File: src/rtl/legv8_seq_pkg.sv
// Shared definitions for the LEGv8 datapath sequencer.
//   - opcode enum (13..15 are illegal), ALU function-select codes, FSM states
//   - control-word field offsets for {SA,SB,DA,RegWrite,MemWrite,FS,Bsel,EN_Mem,EN_ALU}
//   - status flag index and the zero-register number
package legv8_seq_pkg;

  localparam int CW_WIDTH  = 25;
  localparam int DW_WIDTH  = 64;
  localparam int IMM_WIDTH = 12;

  typedef enum logic [3:0] {
    OP_ADD  = 4'd0,  OP_SUB  = 4'd1,  OP_AND  = 4'd2,  OP_ORR  = 4'd3,
    OP_EOR  = 4'd4,  OP_ADDI = 4'd5,  OP_SUBI = 4'd6,  OP_ANDI = 4'd7,
    OP_ORRI = 4'd8,  OP_LSL  = 4'd9,  OP_LSR  = 4'd10, OP_LDUR = 4'd11,
    OP_CBZ  = 4'd12
  } op_e;

  // FS[0] doubles as invert-B and carry-in, so SUB is ADD with bit 0 set.
  localparam logic [4:0] FS_AND = 5'b00000;
  localparam logic [4:0] FS_ORR = 5'b00100;
  localparam logic [4:0] FS_ADD = 5'b01000;
  localparam logic [4:0] FS_SUB = 5'b01001;
  localparam logic [4:0] FS_EOR = 5'b01100;
  localparam logic [4:0] FS_LSL = 5'b10000;
  localparam logic [4:0] FS_LSR = 5'b10100;

  typedef enum logic [1:0] {S_IDLE, S_EXEC, S_MEM_WB, S_DONE} state_e;

  localparam int CW_EN_ALU = 0;
  localparam int CW_EN_MEM = 1;
  localparam int CW_BSEL   = 2;
  localparam int CW_FS     = 3;
  localparam int CW_MEMW   = 8;
  localparam int CW_REGW   = 9;
  localparam int CW_DA     = 10;
  localparam int CW_SB     = 15;
  localparam int CW_SA     = 20;

  localparam int         STATUS_Z = 0;
  localparam logic [4:0] XZR      = 5'd31;

  function automatic logic op_legal(input logic [3:0] op);
    return op <= 4'(OP_CBZ);
  endfunction

  function automatic logic op_is_shift(input logic [3:0] op);
    return (op == 4'(OP_LSL)) || (op == 4'(OP_LSR));
  endfunction

endpackage

File: src/rtl/legv8_cw_encode.sv
// Combinational op/regs -> control-word encoder.
//   op, rd, rn, rm : command fields
//   mem_wb         : 1 selects the LDUR write-back word (EN_Mem, RegWrite)
//   cw             : {SA,SB,DA,RegWrite,MemWrite,FS,Bsel,EN_Mem,EN_ALU}; 0 for illegal ops
module legv8_cw_encode
  import legv8_seq_pkg::*;
(
  input  logic [3:0]          op,
  input  logic [4:0]          rd,
  input  logic [4:0]          rn,
  input  logic [4:0]          rm,
  input  logic                mem_wb,
  output logic [CW_WIDTH-1:0] cw
);

  logic [4:0] sa, sb, fs;
  logic       regw, bsel, en_mem, en_alu, legal;

  always_comb begin
    sa = rn; sb = rm; fs = FS_ADD;
    regw = 1'b0; bsel = 1'b0; en_mem = 1'b0; en_alu = 1'b0; legal = 1'b1;
    case (op_e'(op))
      OP_ADD:  begin fs = FS_ADD; en_alu = 1'b1; regw = 1'b1; end
      OP_SUB:  begin fs = FS_SUB; en_alu = 1'b1; regw = 1'b1; end
      OP_AND:  begin fs = FS_AND; en_alu = 1'b1; regw = 1'b1; end
      OP_ORR:  begin fs = FS_ORR; en_alu = 1'b1; regw = 1'b1; end
      OP_EOR:  begin fs = FS_EOR; en_alu = 1'b1; regw = 1'b1; end
      OP_ADDI: begin fs = FS_ADD; bsel = 1'b1; en_alu = 1'b1; regw = 1'b1; end
      OP_SUBI: begin fs = FS_SUB; bsel = 1'b1; en_alu = 1'b1; regw = 1'b1; end
      OP_ANDI: begin fs = FS_AND; bsel = 1'b1; en_alu = 1'b1; regw = 1'b1; end
      OP_ORRI: begin fs = FS_ORR; bsel = 1'b1; en_alu = 1'b1; regw = 1'b1; end
      OP_LSL:  begin fs = FS_LSL; bsel = 1'b1; en_alu = 1'b1; regw = 1'b1; end
      OP_LSR:  begin fs = FS_LSR; bsel = 1'b1; en_alu = 1'b1; regw = 1'b1; end
      // Address add keeps SA/FS/Bsel identical in both cycles so the RAM
      // address is stable; only the bus source and write enable change.
      OP_LDUR: begin
        fs = FS_ADD; bsel = 1'b1;
        if (mem_wb) begin en_mem = 1'b1; regw = 1'b1; end
      end
      // rm | XZR puts rm on the flags without driving the bus.
      OP_CBZ:  begin sa = rm; sb = XZR; fs = FS_ORR; end
      default: legal = 1'b0;
    endcase
    if (rd == XZR) regw = 1'b0;
    cw = legal ? {sa, sb, rd, regw, 1'b0, fs, bsel, en_mem, en_alu} : '0;
  end

endmodule

File: src/rtl/legv8_datapath_sequencer.sv
// Multi-cycle sequencer driving the LEGv8 datapath control word and constant.
//   clock/reset          : rising-edge clock, async active-high reset
//   cmd_*                : valid/ready micro-command (accepted only in IDLE)
//   ControlWord/constant : registered datapath controls (NOP = all zero)
//   status               : datapath flags {V,C,N,Z}, sampled at end of EXEC
//   rsp_*                : one-cycle completion pulse with status/CBZ/error info
//   perf_*               : retired/busy counters, built only with LEGV8_SEQ_PERF_EN
module legv8_datapath_sequencer
  import legv8_seq_pkg::*;
#(
  parameter int CW_W  = CW_WIDTH,
  parameter int DW    = DW_WIDTH,
  parameter int IMM_W = IMM_WIDTH
) (
  input  logic             clock,
  input  logic             reset,
  input  logic             cmd_valid,
  output logic             cmd_ready,
  input  logic [3:0]       cmd_op,
  input  logic [4:0]       cmd_rd,
  input  logic [4:0]       cmd_rn,
  input  logic [4:0]       cmd_rm,
  input  logic [IMM_W-1:0] cmd_imm,
  output logic [CW_W-1:0]  ControlWord,
  output logic [DW-1:0]    constant,
  input  logic [3:0]       status,
  output logic             rsp_valid,
  output logic [3:0]       rsp_status,
  output logic             rsp_zero,
  output logic             rsp_err,
  output logic [31:0]      perf_retired,
  output logic [31:0]      perf_busy
);

  state_e          state, state_nxt;
  logic [3:0]      op_q;
  logic [4:0]      rd_q, rn_q, rm_q;
  logic            accept, idle;
  logic [CW_W-1:0] cw_enc;

  assign idle   = (state == S_IDLE);
  assign accept = cmd_valid & cmd_ready;

  // One encoder: fed from the live command while idle (EXEC word registered
  // on accept), from the latched command afterwards (LDUR write-back word).
  legv8_cw_encode u_enc (
    .op     (idle ? cmd_op : op_q),
    .rd     (idle ? cmd_rd : rd_q),
    .rn     (idle ? cmd_rn : rn_q),
    .rm     (idle ? cmd_rm : rm_q),
    .mem_wb (!idle),
    .cw     (cw_enc)
  );

  always_ff @(posedge clock or posedge reset) begin
    if (reset) state <= S_IDLE;
    else       state <= state_nxt;
  end

  always_comb begin
    state_nxt = state;
    case (state)
      S_IDLE:   if (accept) state_nxt = op_legal(cmd_op) ? S_EXEC : S_DONE;
      S_EXEC:   state_nxt = (op_q == 4'(OP_LDUR)) ? S_MEM_WB : S_DONE;
      S_MEM_WB: state_nxt = S_DONE;
      default:  state_nxt = S_IDLE;
    endcase
  end

  always_ff @(posedge clock or posedge reset) begin
    if (reset) begin
      cmd_ready   <= 1'b1;
      ControlWord <= '0;
      constant    <= '0;
      rsp_valid   <= 1'b0;
      rsp_status  <= '0;
      rsp_zero    <= 1'b0;
      rsp_err     <= 1'b0;
      op_q        <= '0;
      rd_q        <= '0;
      rn_q        <= '0;
      rm_q        <= '0;
    end else begin
      cmd_ready   <= (state_nxt == S_IDLE);
      rsp_valid   <= (state_nxt == S_DONE);
      ControlWord <= (accept || (state == S_EXEC && op_q == 4'(OP_LDUR))) ? cw_enc : '0;
      if (accept) begin
        op_q       <= cmd_op;
        rd_q       <= cmd_rd;
        rn_q       <= cmd_rn;
        rm_q       <= cmd_rm;
        rsp_err    <= !op_legal(cmd_op);
        rsp_status <= '0;
        rsp_zero   <= 1'b0;
        if (!op_legal(cmd_op))      constant <= '0;
        else if (op_is_shift(cmd_op)) constant <= DW'(cmd_imm[5:0]);
        else                        constant <= DW'(cmd_imm);
      end
      if (state == S_EXEC) begin
        rsp_status <= status;
        rsp_zero   <= (op_q == 4'(OP_CBZ)) & status[STATUS_Z];
      end
    end
  end

`ifdef LEGV8_SEQ_PERF_EN
  logic [31:0] retired_q, busy_q;
  always_ff @(posedge clock or posedge reset) begin
    if (reset) begin
      retired_q <= '0;
      busy_q    <= '0;
    end else begin
      if (rsp_valid) retired_q <= retired_q + 32'd1;
      if (!idle)     busy_q    <= busy_q + 32'd1;
    end
  end
  assign perf_retired = retired_q;
  assign perf_busy    = busy_q;
`else
  assign perf_retired = '0;
  assign perf_busy    = '0;
`endif

endmodule

File: config.mk
export PLATFORM = ihp-sg13g2
export DESIGN_NAME = legv8_datapath_sequencer
export DESIGN_NICKNAME = d
export VERILOG_FILES = /design/src/rtl/legv8_seq_pkg.sv /design/src/rtl/legv8_cw_encode.sv /design/src/rtl/legv8_datapath_sequencer.sv
export SDC_FILE = /design/constraint.sdc
export NUM_CORES = 1
export LEC_CHECK = 0
export BUFFER_PORTS_ARGS = -buffer_cell sg13g2_buf_2
export CORE_MARGIN = 22
export CORE_UTILIZATION = 48
export CTS_CLUSTER_DIAMETER = 100
export DETAILED_ROUTE_END_ITERATION = 7
export GPL_ROUTABILITY_DRIVEN = 0
export PLACE_DENSITY_LB_ADDON = 0.05
export SYNTH_ARGS = -nofsm -noshare
export SYNTH_HDL_FRONTEND = slang
export SYNTH_SLANG_ARGS = --single-unit
File: constraint.sdc
create_clock -name clock -period 1.9 [get_ports clock]
set_input_delay 0.38 -clock clock [delete_from_list [all_inputs] [get_ports clock]]
set_output_delay 0.38 -clock clock [all_outputs]
set_load 0.02 [all_outputs]
* Yosys cells after proc, flatten, opt, wreduce, memory -nomap -nowiden
Cells that the tools add are included.
** Operators by class
- Order comparisons :: 1
- Equal/unequal tests :: 20
- Multiplexer cells :: 26
- Bitwise logic cells :: 2
- Reductions and logical operators :: 14
** Operators with widths (number)
- $mux 25 :: 2
- $eq 4x4->1 const B :: 9
- $pmux 5 s6 :: 1
- $mux 5 :: 5
- $mux 12 :: 2
- $eq 4x3->1 const B :: 4
- $reduce_or 13->1 :: 1
- $mux 4 :: 3
- $reduce_or 11->1 :: 1
- $mux 1 :: 9
- $eq 4x2->1 const B :: 2
- $reduce_or 7->1 :: 1
- $pmux 2 s3 :: 1
- $eq 5x5->1 const B :: 1
- $eq 2x2->1 const B :: 2
- $eq 4x1->1 const B :: 1
- $le 4x4->1 const B :: 1
- $logic_not 2->1 :: 2
- $logic_not 4->1 :: 1
- $mux 2 :: 2
- $reduce_or 2->1 :: 2
- $reduce_or 3->1 :: 1
- $and 1x1->1 :: 2
- $eq 2x1->1 const B :: 1
- other kinds (5) :: 6
** Storage, ports and cells
- Flip-flop bits (word level) :: 118
- Input port bits :: 38
- Output and inout bits :: 161
- Word-level logic and storage cells :: 75

* Logic depth before layout (Yosys ltp)
Gate-level depths: netlist of the first run.
- Word-level depth :: 8
- Gate-level depth with buffers :: 6
- Gate-level depth less buffers :: 4

* Modules after synthesis
From an unflattened synthesis of the first run, not the netlist that was laid out.
** Unflattened totals
- Cells, all modules :: 419
- Area total of the unflattened synthesis :: 6421.1 um2
** Modules (own cells, without submodules)
- legv8_datapath_sequencer :: times used 1, cells each 362, area an instance 5893.1 um2, sequential area each 3233.3 um2
- legv8_cw_encode :: times used 1, cells each 57, area an instance 528.0 um2, sequential area each 0.0 um2

* Least setup slack after synthesis of the first run
OpenSTA, ideal clock, no wires.
- Path kind :: input -> register
- Start :: in cmd_op[2]
- End :: reg ControlWord[20]
- Setup time :: 139 ps
- Arrival :: 1009 ps
- Data required time :: 1761 ps
- Setup slack :: 752 ps
- Stages on the path :: 6
- Buffers on the path :: 2
- Cell sequence :: buf_2 -> and2_1 -> mux2_1 -> buf_1 -> a221oi_1 -> nor4_1
** Between the ends
- Word-level cells in the longest chain between the ends :: 6
- Elaborated cells between the ends (all ways) :: 19
- Those cells by class :: eq/ne: 12; mux: 5; reduce/logical: 2
** RTL lines
- from (decl) :: RTL line legv8_datapath_sequencer.sv:19 : input logic [3:0] cmd_op,
- $mux 4 (*) :: RTL line legv8_datapath_sequencer.sv:47 : .op (idle ? cmd_op : op_q),
- $eq 4x1->1 (tied with other cells) :: RTL line legv8_cw_encode.sv:22 : case (op_e'(op))
- $reduce_or 13->1 (no line)
- $mux 1 :: RTL line legv8_cw_encode.sv:22
- $mux 25 (*) :: RTL line legv8_cw_encode.sv:45 : cw = legal ? {sa, sb, rd, regw, 1'b0, fs, bsel, en_mem, en_alu} : '0;
- $mux 25 (*) :: RTL line legv8_datapath_sequencer.sv:86 : ControlWord <= (accept || (state == S_EXEC && op_q == 4'(OP_LDUR))) ? cw_enc : '0;
- to (signal assigned) :: RTL line legv8_datapath_sequencer.sv:86
- to (decl) :: RTL line legv8_datapath_sequencer.sv:24 : output logic [CW_W-1:0] ControlWord,
Every way passes the cells marked *; elsewhere a longest branch is shown, timed or not.
A chain may end at the register's enable or synchronous reset.

* Worst setup path in the final report of the first run
- Start :: reg state[0]
- End :: reg ControlWord[22]
** Between the ends
- Word-level cells in the longest chain between the ends :: 7
- Elaborated cells between the ends (all ways) :: 25
- Those cells by class :: eq/ne: 13; mux: 7; reduce/logical: 5
** RTL lines
- from (decl) :: RTL line legv8_datapath_sequencer.sv:35 : state_e state, state_nxt;
- from (signal assigned) :: RTL line legv8_datapath_sequencer.sv:57 : else state <= state_nxt;
- $logic_not 2->1 :: RTL line legv8_datapath_sequencer.sv:41 : assign idle = (state == S_IDLE);
- $mux 4 :: RTL line legv8_datapath_sequencer.sv:47
- $eq 4x1->1 (tied with other cells) :: RTL line legv8_cw_encode.sv:22
- $reduce_or 13->1 (no line)
- $mux 1 :: RTL line legv8_cw_encode.sv:22
- $mux 25 :: RTL line legv8_cw_encode.sv:45
- $mux 25 (*) :: RTL line legv8_datapath_sequencer.sv:86
Marked as above.

==> impl_results.md, run 1 <==
* Max clock buf depth at 2
* Final Skew at roughly 5.3 ps
* Post-synth top area share at between 40 and 50%
* RR Endpoint: ControlWord[22]$_DFF_PP0_
* Total power at between 5 and 6 mW
* Final ANT Viol Nets at 0
* Startpoint types: flip-flop
* CTS Hold Bufs at 0
* Core area at 0.0130 mm^2
* # DRC at 0
* Critical Path End: ControlWord[22]$_DFF_PP0_
* Crit path required time at between 2000 and 2500 ps
* Top post-synthesis cells by count: buf_1 (125), dfrbpq_1 (64), mux2_1 (33)
* Top cell type by total area after synthesis: dfrbpq_1
* Worst Reg-to-Reg Cells at 6
* Metal3 Use GR at between 10% and 20%
* Post-detail-place hpwl at ~12000 um
* Well Taps at 0
* Final slew viol count at 0
* Internal reg-to-reg setup slack at about 480 ps
* Post-placement setup slack at 377 ps
* GRT Total Usage at under 10%
* Origin of the worst setup path: state[0]$_DFF_PP0_
* Final min period at between 1000 and 1500 ps
* Nets at about 560
* Drt pass-1 iters at 4
* Htree depth at 4
* Cell variety after synth at 28
* Area Growth Syn to Fin at 18.6%
* Power per cell area at roughly 720 mW/mm^2
* Post-CTS resize count at 0
* Chip width at around 160 um
* I/O pins at between 150 and 200
* Starting Density at 48.7%
* GRT busiest layer: Metal2
* Vias/cell at 5.01
* Synthesized area per cell at about 16 um^2
* Final Cell Area at 0.00748 mm^2
* Worst slew margin at between 80% and 90%
* Max-fanout violation count at 1
* Die area at roughly 0.025 mm^2
* Status: complete, but fails checks
* Vias in the first global route at roughly 2800
* Yosys warning total at 1
* Main synth FF type: dfrbpq_1
* Die Y at 159 um
* Hold path cells at 3
* Worst VDD drop at roughly 12000 uV
* DRT Wirelength at 14100 um
* MaxCap Viol Count at 0
* Setup slack after layout at ~480 ps
* Period utilization at between 70% and 80%
* Netlist Area Pre-Place at ~0.0063 mm^2
* GR Layer Usage Metal4 at 0%
* Setup TNS at 0 ps
* Reg2reg start: state[0]$_DFF_PP0_
* Antenna cells at 0
* Data arrival, critical path at 1600 ps
* Clock latency on the worst-skew pair at around 330 ps
* Cell Rows at 30
* Share of layout cells above drive strength 1 at between 10% and 20%
* Via count at 2597
* Clock buffer count from CTS at 17
* Hold Path Class: input pin to flip-flop
* Synth area leaders: dfrbpq_1 (50%), buf_1 (14%), mux2_1 (9.5%), nand2_1 (3.4%), o21ai_1 (3.3%)
* Clock root buffer master: buf_4
* Avg WL per Cell at approximately 27 um
* Element type at the critical path end: flip-flop
* Initial antenna violation count at 0
* Most frequent cell after synthesis: buf_1
* Register area share after synthesis at between 40% and 50%
* Clk pin slew, worst setup/hold paths at 30 ps
* Least-Margin Pin Slew at 411 ps
* #FFs+latches synth at 64
* DRT iter0 DRCs at about 110
* WS Path Type: flip-flop to flip-flop
* Metal2 Use GR at 17.4%
* Placed cell area at roughly 0.0071 mm^2
* Final setup violation count at 0
* CTS tree: built
* Clk sink count at 64
* Failing checks: fanout limit
* IO buf count at 80
* RSZ-0062 raised after global routing: false
* Fillers at approximately 710
* Total grt overflow at 0
* First-pass GRT wire length at between 20000 and 25000 um
* Pin count of the biggest net entering global routing at 17
* Max frequency at approximately 700 MHz
* Count of final hold-check violations at 0
* Leakage at 380 nW
* Post-CTS setup buffers at 0
* Crit Path Max Fanout at 8
* Cells after Synth at 407
cell families after synthesis:
logic type      after synthesis  synth area share (%)
buf+inv                     157                  18.1
simple gates                 95                  13.5
mux                          33                  9.49
flops                        64                  49.7
compound gates               57                  9.05
other cells                   1                 0.115
report_power, final:
group	switching, mW	internal [mW]	total, mW
Clock	0.355	0.632	0.987
Sequential	0.183	2.52	2.70
Combinational	0.974	0.694	1.67
Total	1.51	3.84	5.36
cells in the final DEF (no fill, tap or decap), drive strengths merged:
cell type	synthesis	final
nand2	30	30
a21oi	18	18
inv	24	24
and2	12	12
nor4	7	7
dfrbpq	64	64
nor3	19	19
or3	2	2
tielo	1	118
or2	1	1
nand3	1	1
and4	3	3
a221oi	5	5
nand2b	6	6
a22oi	7	7
o21ai	23	23
a21o	4	4
nand4	1	1
buf	133	127
mux2	33	33
nor2b	6	6
nor2	7	7
metal layers:
layer | share of wire (%) | wire length [um]
Metal2 | 49 | 6840
Metal3 | 51 | 7120
Metal4 | 0.85 | 120
Metal5 | 0 | 0
sequential cells by signal (all words and copies together) (netlist names):
signal / flops
ControlWord: 23
cmd_ready: 1
constant: 12
op_q: 4
rd_q: 5
rm_q: 5
rn_q: 5
rsp_err: 1
rsp_status: 4
rsp_valid: 1
rsp_zero: 1
state: 2
layout make-up:
| type | count | area [um^2] | share of cell area, % |
|---|---|---|---|
| sequential | 64 | 3140 | 41.9 |
| timing repair buffer | 110 | 945 | 12.6 |
| inverter | 24 | 131 | 1.75 |
| multi-input combinational | 185 | 2020 | 27.1 |
| clock buffer | 17 | 392 | 5.24 |
| tie | 118 | 856 | 11.4 |
worst max-delay path, stage by stage, from the launching register on:
cell and delay, ps:
dfrbpq_1 230, nor2b_2 230, and4_1 270, nor2_2 110, buf_1 140, buf_1 110, nor4_1 170
stage by stage:
step / std cells / hold slack [ps] / utilization [%]
finish: 518 / 222 / 57.8
global route: 518 / 193 / 57.8
floorplan: 524 / 294 / -
CTS: 518 / 209 / 57.8
detailed placement: 501 / 276 / 54.7
global placement: 501 / 271 / 54.7
worst min path at each step:
stage / from / end / slack [ps]
6_report: cmd_imm[0] / constant[0]$_DFFE_PP0P_ / 220
5_1_grt: cmd_imm[1] / constant[1]$_DFFE_PP0P_ / 190
4_1_cts: cmd_imm[3] / constant[3]$_DFFE_PP0P_ / 210
3_5_place_dp: constant[3]$_DFFE_PP0P_ / constant[3]$_DFFE_PP0P_ / 280
3_3_place_gp: constant[3]$_DFFE_PP0P_ / constant[3]$_DFFE_PP0P_ / 270
2_1_floorplan: rd_q[3]$_DFFE_PP0P_ / ControlWord[13]$_DFF_PP0_ / 290
(Power assumes the default switching activity.)
==> run 2: changes to the inputs <==
- CORE_UTILIZATION: 48 -> 43
- clock period: 1.9 -> 1.2 ns (I/O delays scaled with it)
==> run 2 against run 1 <==
  * The flow still finishes with violations (fanout limit)
  * Clock skew increased by 1.2 ps
  * Via count increased by 0.92%
  * Sequential power increased by 59%
  * Register-to-register slack got worse by 370 ps
  * Critical path type unchanged
  * Highest routed layer unchanged
==> impl_results.md, run 2 (synthesized netlist as in run 1, its figures left out) <==
* FF/Latch Area at roughly 0.0031 mm^2
* Element type at the critical path end: flip-flop
* Leakage at about 440 nW
* Hold path startpoint: cmd_imm[5]
* Clock root buffer master: buf_4
* Setup TNS at 0 ps
* Reg2reg start: state[1]$_DFF_PP0_
* First-pass GRT wire length at approximately 21000 um
* Commonest non-fill, non-tap cells in the layout: tielo (118), buf_2 (90), dfrbpq_1 (64)
* Cells after DPL at around 520
* Worst slew margin at 88.6%
* Final min period at between 1000 and 1500 ps
* Least-Margin Pin Slew at between 200 and 300 ps
* Vias in the first global route at 3037
* Crit path required time at ~1400 ps
* Hold Slack at about 83 ps
* Origin of the worst setup path: state[1]$_DFF_PP0_
* Share of layout cells above drive strength 1 at 22.7%
* Final ANT Viol Nets at 0
* Most common cell after layout, fill and taps aside: tielo
* Routed Metal2 length at between 7000 and 8000 um
* Failing checks: fanout limit
* Total power at approximately 8.7 mW
* Initial antenna violation count at 0
* IO buf count at 80
* Worst Reg-to-Reg Cells at 5
* Post-CTS setup buffers at 0
* Crit Path Max Fanout at 8
* I/O pins at 199
* Chip width at around 170 um
* Max-fanout violation count at 1
* Post-route insts no fill at between 500 and 600
* Core Util, Final at a little over half
* Post-detail-place hpwl at about 12000 um
* Well Taps at 0
* Clk sink count at 64
* Via count at 2621
* Placed cell area at 0.00732 mm^2
* Count of final hold-check violations at 0
* Most flops, register: ControlWord
* Clk pin slew, worst setup/hold paths at approximately 30 ps
* Nets at about 580
* Setup slack after layout at between 100 and 150 ps
* Core area at around 0.014 mm^2
* DRT iter0 DRCs at between 90 and 100
* Top flop regs: ControlWord: 23 flops, constant: 12 flops
* Hold path cells at 3
* Final slew viol count at 0
* CTS Hold Bufs at 0
* Data arrival, critical path at ~1300 ps
* Post-placement setup slack at -18.5 ps
* Clock latency on the worst-skew pair at around 330 ps
* Htree depth at 4
* DRT Wirelength at about 15000 um
* Die Y at between 150 and 200 um
* Max frequency at 912 MHz
* Final Cell Area at 0.00774 mm^2
* Starting Density at between 40% and 50%
* Metal3 wire len at roughly 7000 um
* DR WL Metal4 at 96 um
* GRT Total Usage at around 7.3%
* RSZ-0062 raised after global routing: false
* Drt pass-1 iters at 4
* Power per cell area at 1130 mW/mm^2
* Area Growth Syn to Fin at 22.6%
* CTS tree: built
* Total grt overflow at 0
* Die area at about 0.027 mm^2
* Antenna cells at 0
* Vias/cell at ~4.9
* Clock buffer count from CTS at 17
* Period utilization at around nine tenths
* Fillers at 832
* Hold Path Class: input pin to flip-flop
* Worst VDD drop at ~11000 uV
* MaxCap Viol Count at 0
* Max clock buf depth at 2
* Avg WL per Cell at around 27 um
* Cell Rows at 31
* WS Path Type: flip-flop to flip-flop
* Area occupied by multi-input gates at slightly above 0.002 mm^2
* Final Skew at roughly 6.5 ps
* # DRC at 0
* Max reg flops at 23
* Status: complete, but fails checks
* Final setup violation count at 0
* Startpoint types: flip-flop
* Pin count of the biggest net entering global routing at 17
## run 2: cell count changes in the layout (fill, tap and decap cells not counted), moves of 3 or more
cell,delta
buf_8,+3
buf_2,+9
buf_1,+5
buf_4,+3
## run 2: repair_timing
action / 4_1_cts / 5_1_grt
endpoints found under the setup margin: 0 / 2
endpoints found under the hold margin: 0 / 0
resized for setup: 0 / 5
## run 2: per-layer routing
layer   GRT usage, %  share of wire, %
Metal5             0                 0
Metal4             0              0.66
Metal3          12.7                49
Metal2          17.2                50
## run 2: worst paths after layout
kind | end | slack [ps]
max in group asynchronous | rn_q[1]$_DFFE_PP0P_ | 690
min in group asynchronous | constant[0]$_DFFE_PP0P_ | 180
min | constant[5]$_DFFE_PP0P_ | 80
min reg2reg | constant[5]$_DFFE_PP0P_ | 280
max reg2reg | ControlWord[22]$_DFF_PP0_ | 100
max | ControlWord[22]$_DFF_PP0_ | 100
## run 2: final cells by class
type                            instances  share of cell area [%]
Tie cell                              118                    11.1
Multi-Input combinational cell        185                    26.4
Timing Repair Buffer                  130                    15.2
Sequential cell                        64                    40.5
Clock buffer                           17                    5.07
Inverter                               24                    1.71
## run 2: where the power goes
part           total, mW  internal [mW]  switching [mW]
clock network       1.55           1.00           0.549
logic               2.88           1.28            1.60
registers           4.28           3.99           0.290
total               8.71           6.27            2.44
## run 2: critical path, stage by stage (launching register included)
cell,delay [ps]
dfrbpq_1,260
or2_2,170
a21o_1,190
buf_8,120
a221oi_1,70
nor4_1,150
==> run 3: changes to the inputs <==
- SYNTH_HIERARCHICAL: not set -> 1
- clock period: 1.2 -> 0.95 ns (I/O delays scaled with it)
==> run 3 against run 2 <==
  * The run ends with fanout limit, setup timing unresolved
  * Non-clock buffer count up 16
  * Fmax fell by 0.48%
  * Die area rose by 1.3%
  * Clock-buffer cell count unchanged
  * Area after synthesis is 1.7% higher
  * Flip-flop and latch count increased by 2
  * Critical path depth grew 2
  * Clock skew shrank 3.6 ps
  * Utilization grew 1.5 points
==> impl_results.md, run 3 <==
* First-pass GRT wire length at about 20000 um
* Post-synth top area share at 50.4%
* IO buf count at 82
* Die area at ~0.028 mm^2
* Origin of the worst setup path: state[0]$_DFF_PP0_
* Reg2reg start: state[0]$_DFF_PP0_
* Post-placement setup slack at -154 ps
* Element type at the critical path end: flip-flop
* Hold Slack at roughly 25 ps
* Most flops, register: ControlWord
* Drt pass-1 iters at 4
* Count of final hold-check violations at 0
* Clk sink count at 66
* Share of layout cells above drive strength 1 at roughly 29%
* Max clock buf depth at 2
* Final setup violation count at 23
* Netlist Area Pre-Place at about 0.0064 mm^2
* Setup slack after layout at -152 ps
* Worst VDD drop at 25500 uV
* Crit Path Max Fanout at 5
* Worst path max stage delay at around 230 ps
* Worst slew margin at around 90%
* Clock root buffer master: buf_4
* Least-Margin Pin Slew at 253 ps
* Clock latency on the worst-skew pair at ~330 ps
* Worst Reg-to-Reg Cells at 7
* Total grt overflow at 0
* Die Y at approximately 170 um
* Failing checks: fanout limit, setup timing
* Starting Density at a little over two fifths
* Cell Rows at 32
* Main synth FF type: dfrbpq_1
* Most frequent cell after synthesis: buf_1
* Initial antenna violation count at 0
* Crit-path cells: nor2_2 -> mux2_2 -> nor2_2 -> nand2b_2 -> o21ai_1 -> inv_1 -> a21oi_1
* Post-route insts no fill at around 580
* GRT Total Usage at ~6.7%
* Status: complete, but fails checks
* Cells after DPL at approximately 550
* Commonest non-fill, non-tap cells in the layout: tielo (118), buf_2 (93), dfrbpq_1 (64)
* Core area at between 0.01 and 0.015 mm^2
* Final ANT Viol Nets at 0
* Vias in the first global route at 2999
* Via count at 2639
* Nets at approximately 610
* Register area share after synthesis at approximately half
* Startpoint types: flip-flop
* Max reg flops at 25
* Well Taps at 0
* Data arrival, critical path at between 1000 and 1500 ps
* DRT Wirelength at about 14000 um
* CTS tree: built
* Final Skew at 2.92 ps
* Total power at roughly 12 mW
* Clk pin slew, worst setup/hold paths at 30 ps
* Synthesized area per cell at roughly 15 um^2
* Pin count of the biggest net entering global routing at 17
* Clock buffer count from CTS at 17
* MaxCap Viol Count at 0
* Final min period at about 1100 ps
* Hold path cells at 3
* Htree depth at 4
* Most common cell after layout, fill and taps aside: tielo
* Final slew viol count at 0
* Leakage at 447 nW
* Core Util, Final at between 50% and 60%
* Synth area leaders: dfrbpq_1 (50%), buf_1 (14%), mux2_1 (10%), a21oi_1 (4.9%), o21ai_1 (4.2%)
* I/O pins at between 150 and 200
* Vias/cell at approximately 4.6
* Top flop regs: ControlWord: 25 flops, constant: 12 flops
* Cell variety after synth at 28
* Cells after Synth at ~420
* Antenna cells at 0
* RSZ-0062 raised after global routing: true
* Hold path startpoint: cmd_imm[1]
* Avg WL per Cell at between 20 and 25 um
* DRT iter0 DRCs at around 80
* Post-detail-place hpwl at roughly 11000 um
* # DRC at 0
* Max-fanout violation count at 1
* Top cell type by total area after synthesis: dfrbpq_1
* Power per cell area at between 1500 and 2000 mW/mm^2
* Yosys warning total at 4
* CP most frequent cell: nor2_2
* #FFs+latches synth at 66
* Chip width at 166 um
* WS Path Type: flip-flop to flip-flop
* Top post-synthesis cells by count: buf_1 (121), dfrbpq_1 (66), inv_1 (46)
* Slowest cell on crit path: mux2_2
* Max frequency at just over 900 MHz
* Hold Path Class: input pin to flip-flop
* Crit path required time at ~1200 ps
* Period utilization at 116%
* Area Growth Syn to Fin at 28.8%
## run 3: changes by cell type in the layout (fill, tap and decap cells not counted), sizes merged, moves of 4 or more
cell | previous run | this run
a21oi | 18 | 35
a22oi | 7 | 2
a221oi | 5 | 0
nor4 | 7 | 0
nand3 | 1 | 5
a21o | 4 | 0
inv | 24 | 60
nor3 | 19 | 0
nand2b | 6 | 11
buf | 147 | 161
mux2 | 33 | 39
o21ai | 23 | 30
and2 | 12 | 4
## run 3: area by class of cell
| type | instances | area, um^2 |
|---|---|---|
| fillers | 851 | 6480 |
| flip-flops and latches | 66 | 3240 |
| multi-input cells | 172 | 2010 |
| repair buffers | 146 | 1430 |
| tie cells | 118 | 856 |
| clock buffers | 17 | 392 |
| inverters | 46 | 267 |
| clock inverters | 14 | 76.2 |
## run 3: worst max-delay path: cells and delay by family (launching register included)
family	cells	cell delay (ps)
AO/OA/AOI/OAI	2	170
AND/OR/NAND/NOR	3	340
multiplexers	1	230
flip-flops	1	180
buffers and inverters	1	50
## run 3: cell families (layout without fill, tap and decap cells)
| logic type | count (synthesis) | count (layout) | share of synthesized area, % |
|---|---|---|---|
| simple gates | 65 | 65 | 8.84 |
| mux | 39 | 39 | 11.1 |
| other cells | 2 | 118 | 0.226 |
| buf+inv | 179 | 223 | 19.8 |
| flops | 66 | 66 | 50.4 |
| xor+xnor | 1 | 1 | 0.226 |
| compound gates | 67 | 67 | 9.52 |
## run 3: routing by layer
metal / vias up / global-route usage (%) / wire length [um] / part of all wire, %
Metal5: - / 0 / 0 / 0
Metal4: 0 / 0 / 101 / 0.74
Metal3: 20 / 11.8 / 6580 / 48
Metal2: 1156 / 15.2 / 6890 / 51
Metal1: 1463 / - / - / -
## run 3: final timing paths
path                                                  end  slack [ps]
worst max register to register  ControlWord[20]$_DFF_PP0_        -150
worst max-delay path            ControlWord[20]$_DFF_PP0_        -150
worst min-delay path              constant[1]$_DFFE_PP0P_          30
max in group asynchronous         constant[1]$_DFFE_PP0P_         570
min in group asynchronous         constant[9]$_DFFE_PP0P_         100
worst min register to register    constant[1]$_DFFE_PP0P_         280
## run 3: per-stage QoR
stage	cell area, um^2	setup TNS (ps)
finish	8270	-2580
global placement	7590	-2200
detailed placement	7590	-2740
floorplan	7290	-3750
CTS	8140	-2670
global route	8270	-4210
## run 3: repair_timing
| action | CTS | global route |
|---|---|---|
| hold buffers | 0 | 2 |
| setup buffers | 1 | 0 |
| hold endpoints to repair | 0 | 2 |
| endpoints found under the setup margin | 23 | 27 |
| resized for setup | 16 | 23 |
| pin swaps | 2 | 1 |
## run 3: power breakdown
part / total, mW / switching (mW) / internal, mW
Combinational: 4.66 / 2.44 / 2.22
Clock: 2.10 / 0.785 / 1.31
Sequential: 5.69 / 0.302 / 5.39
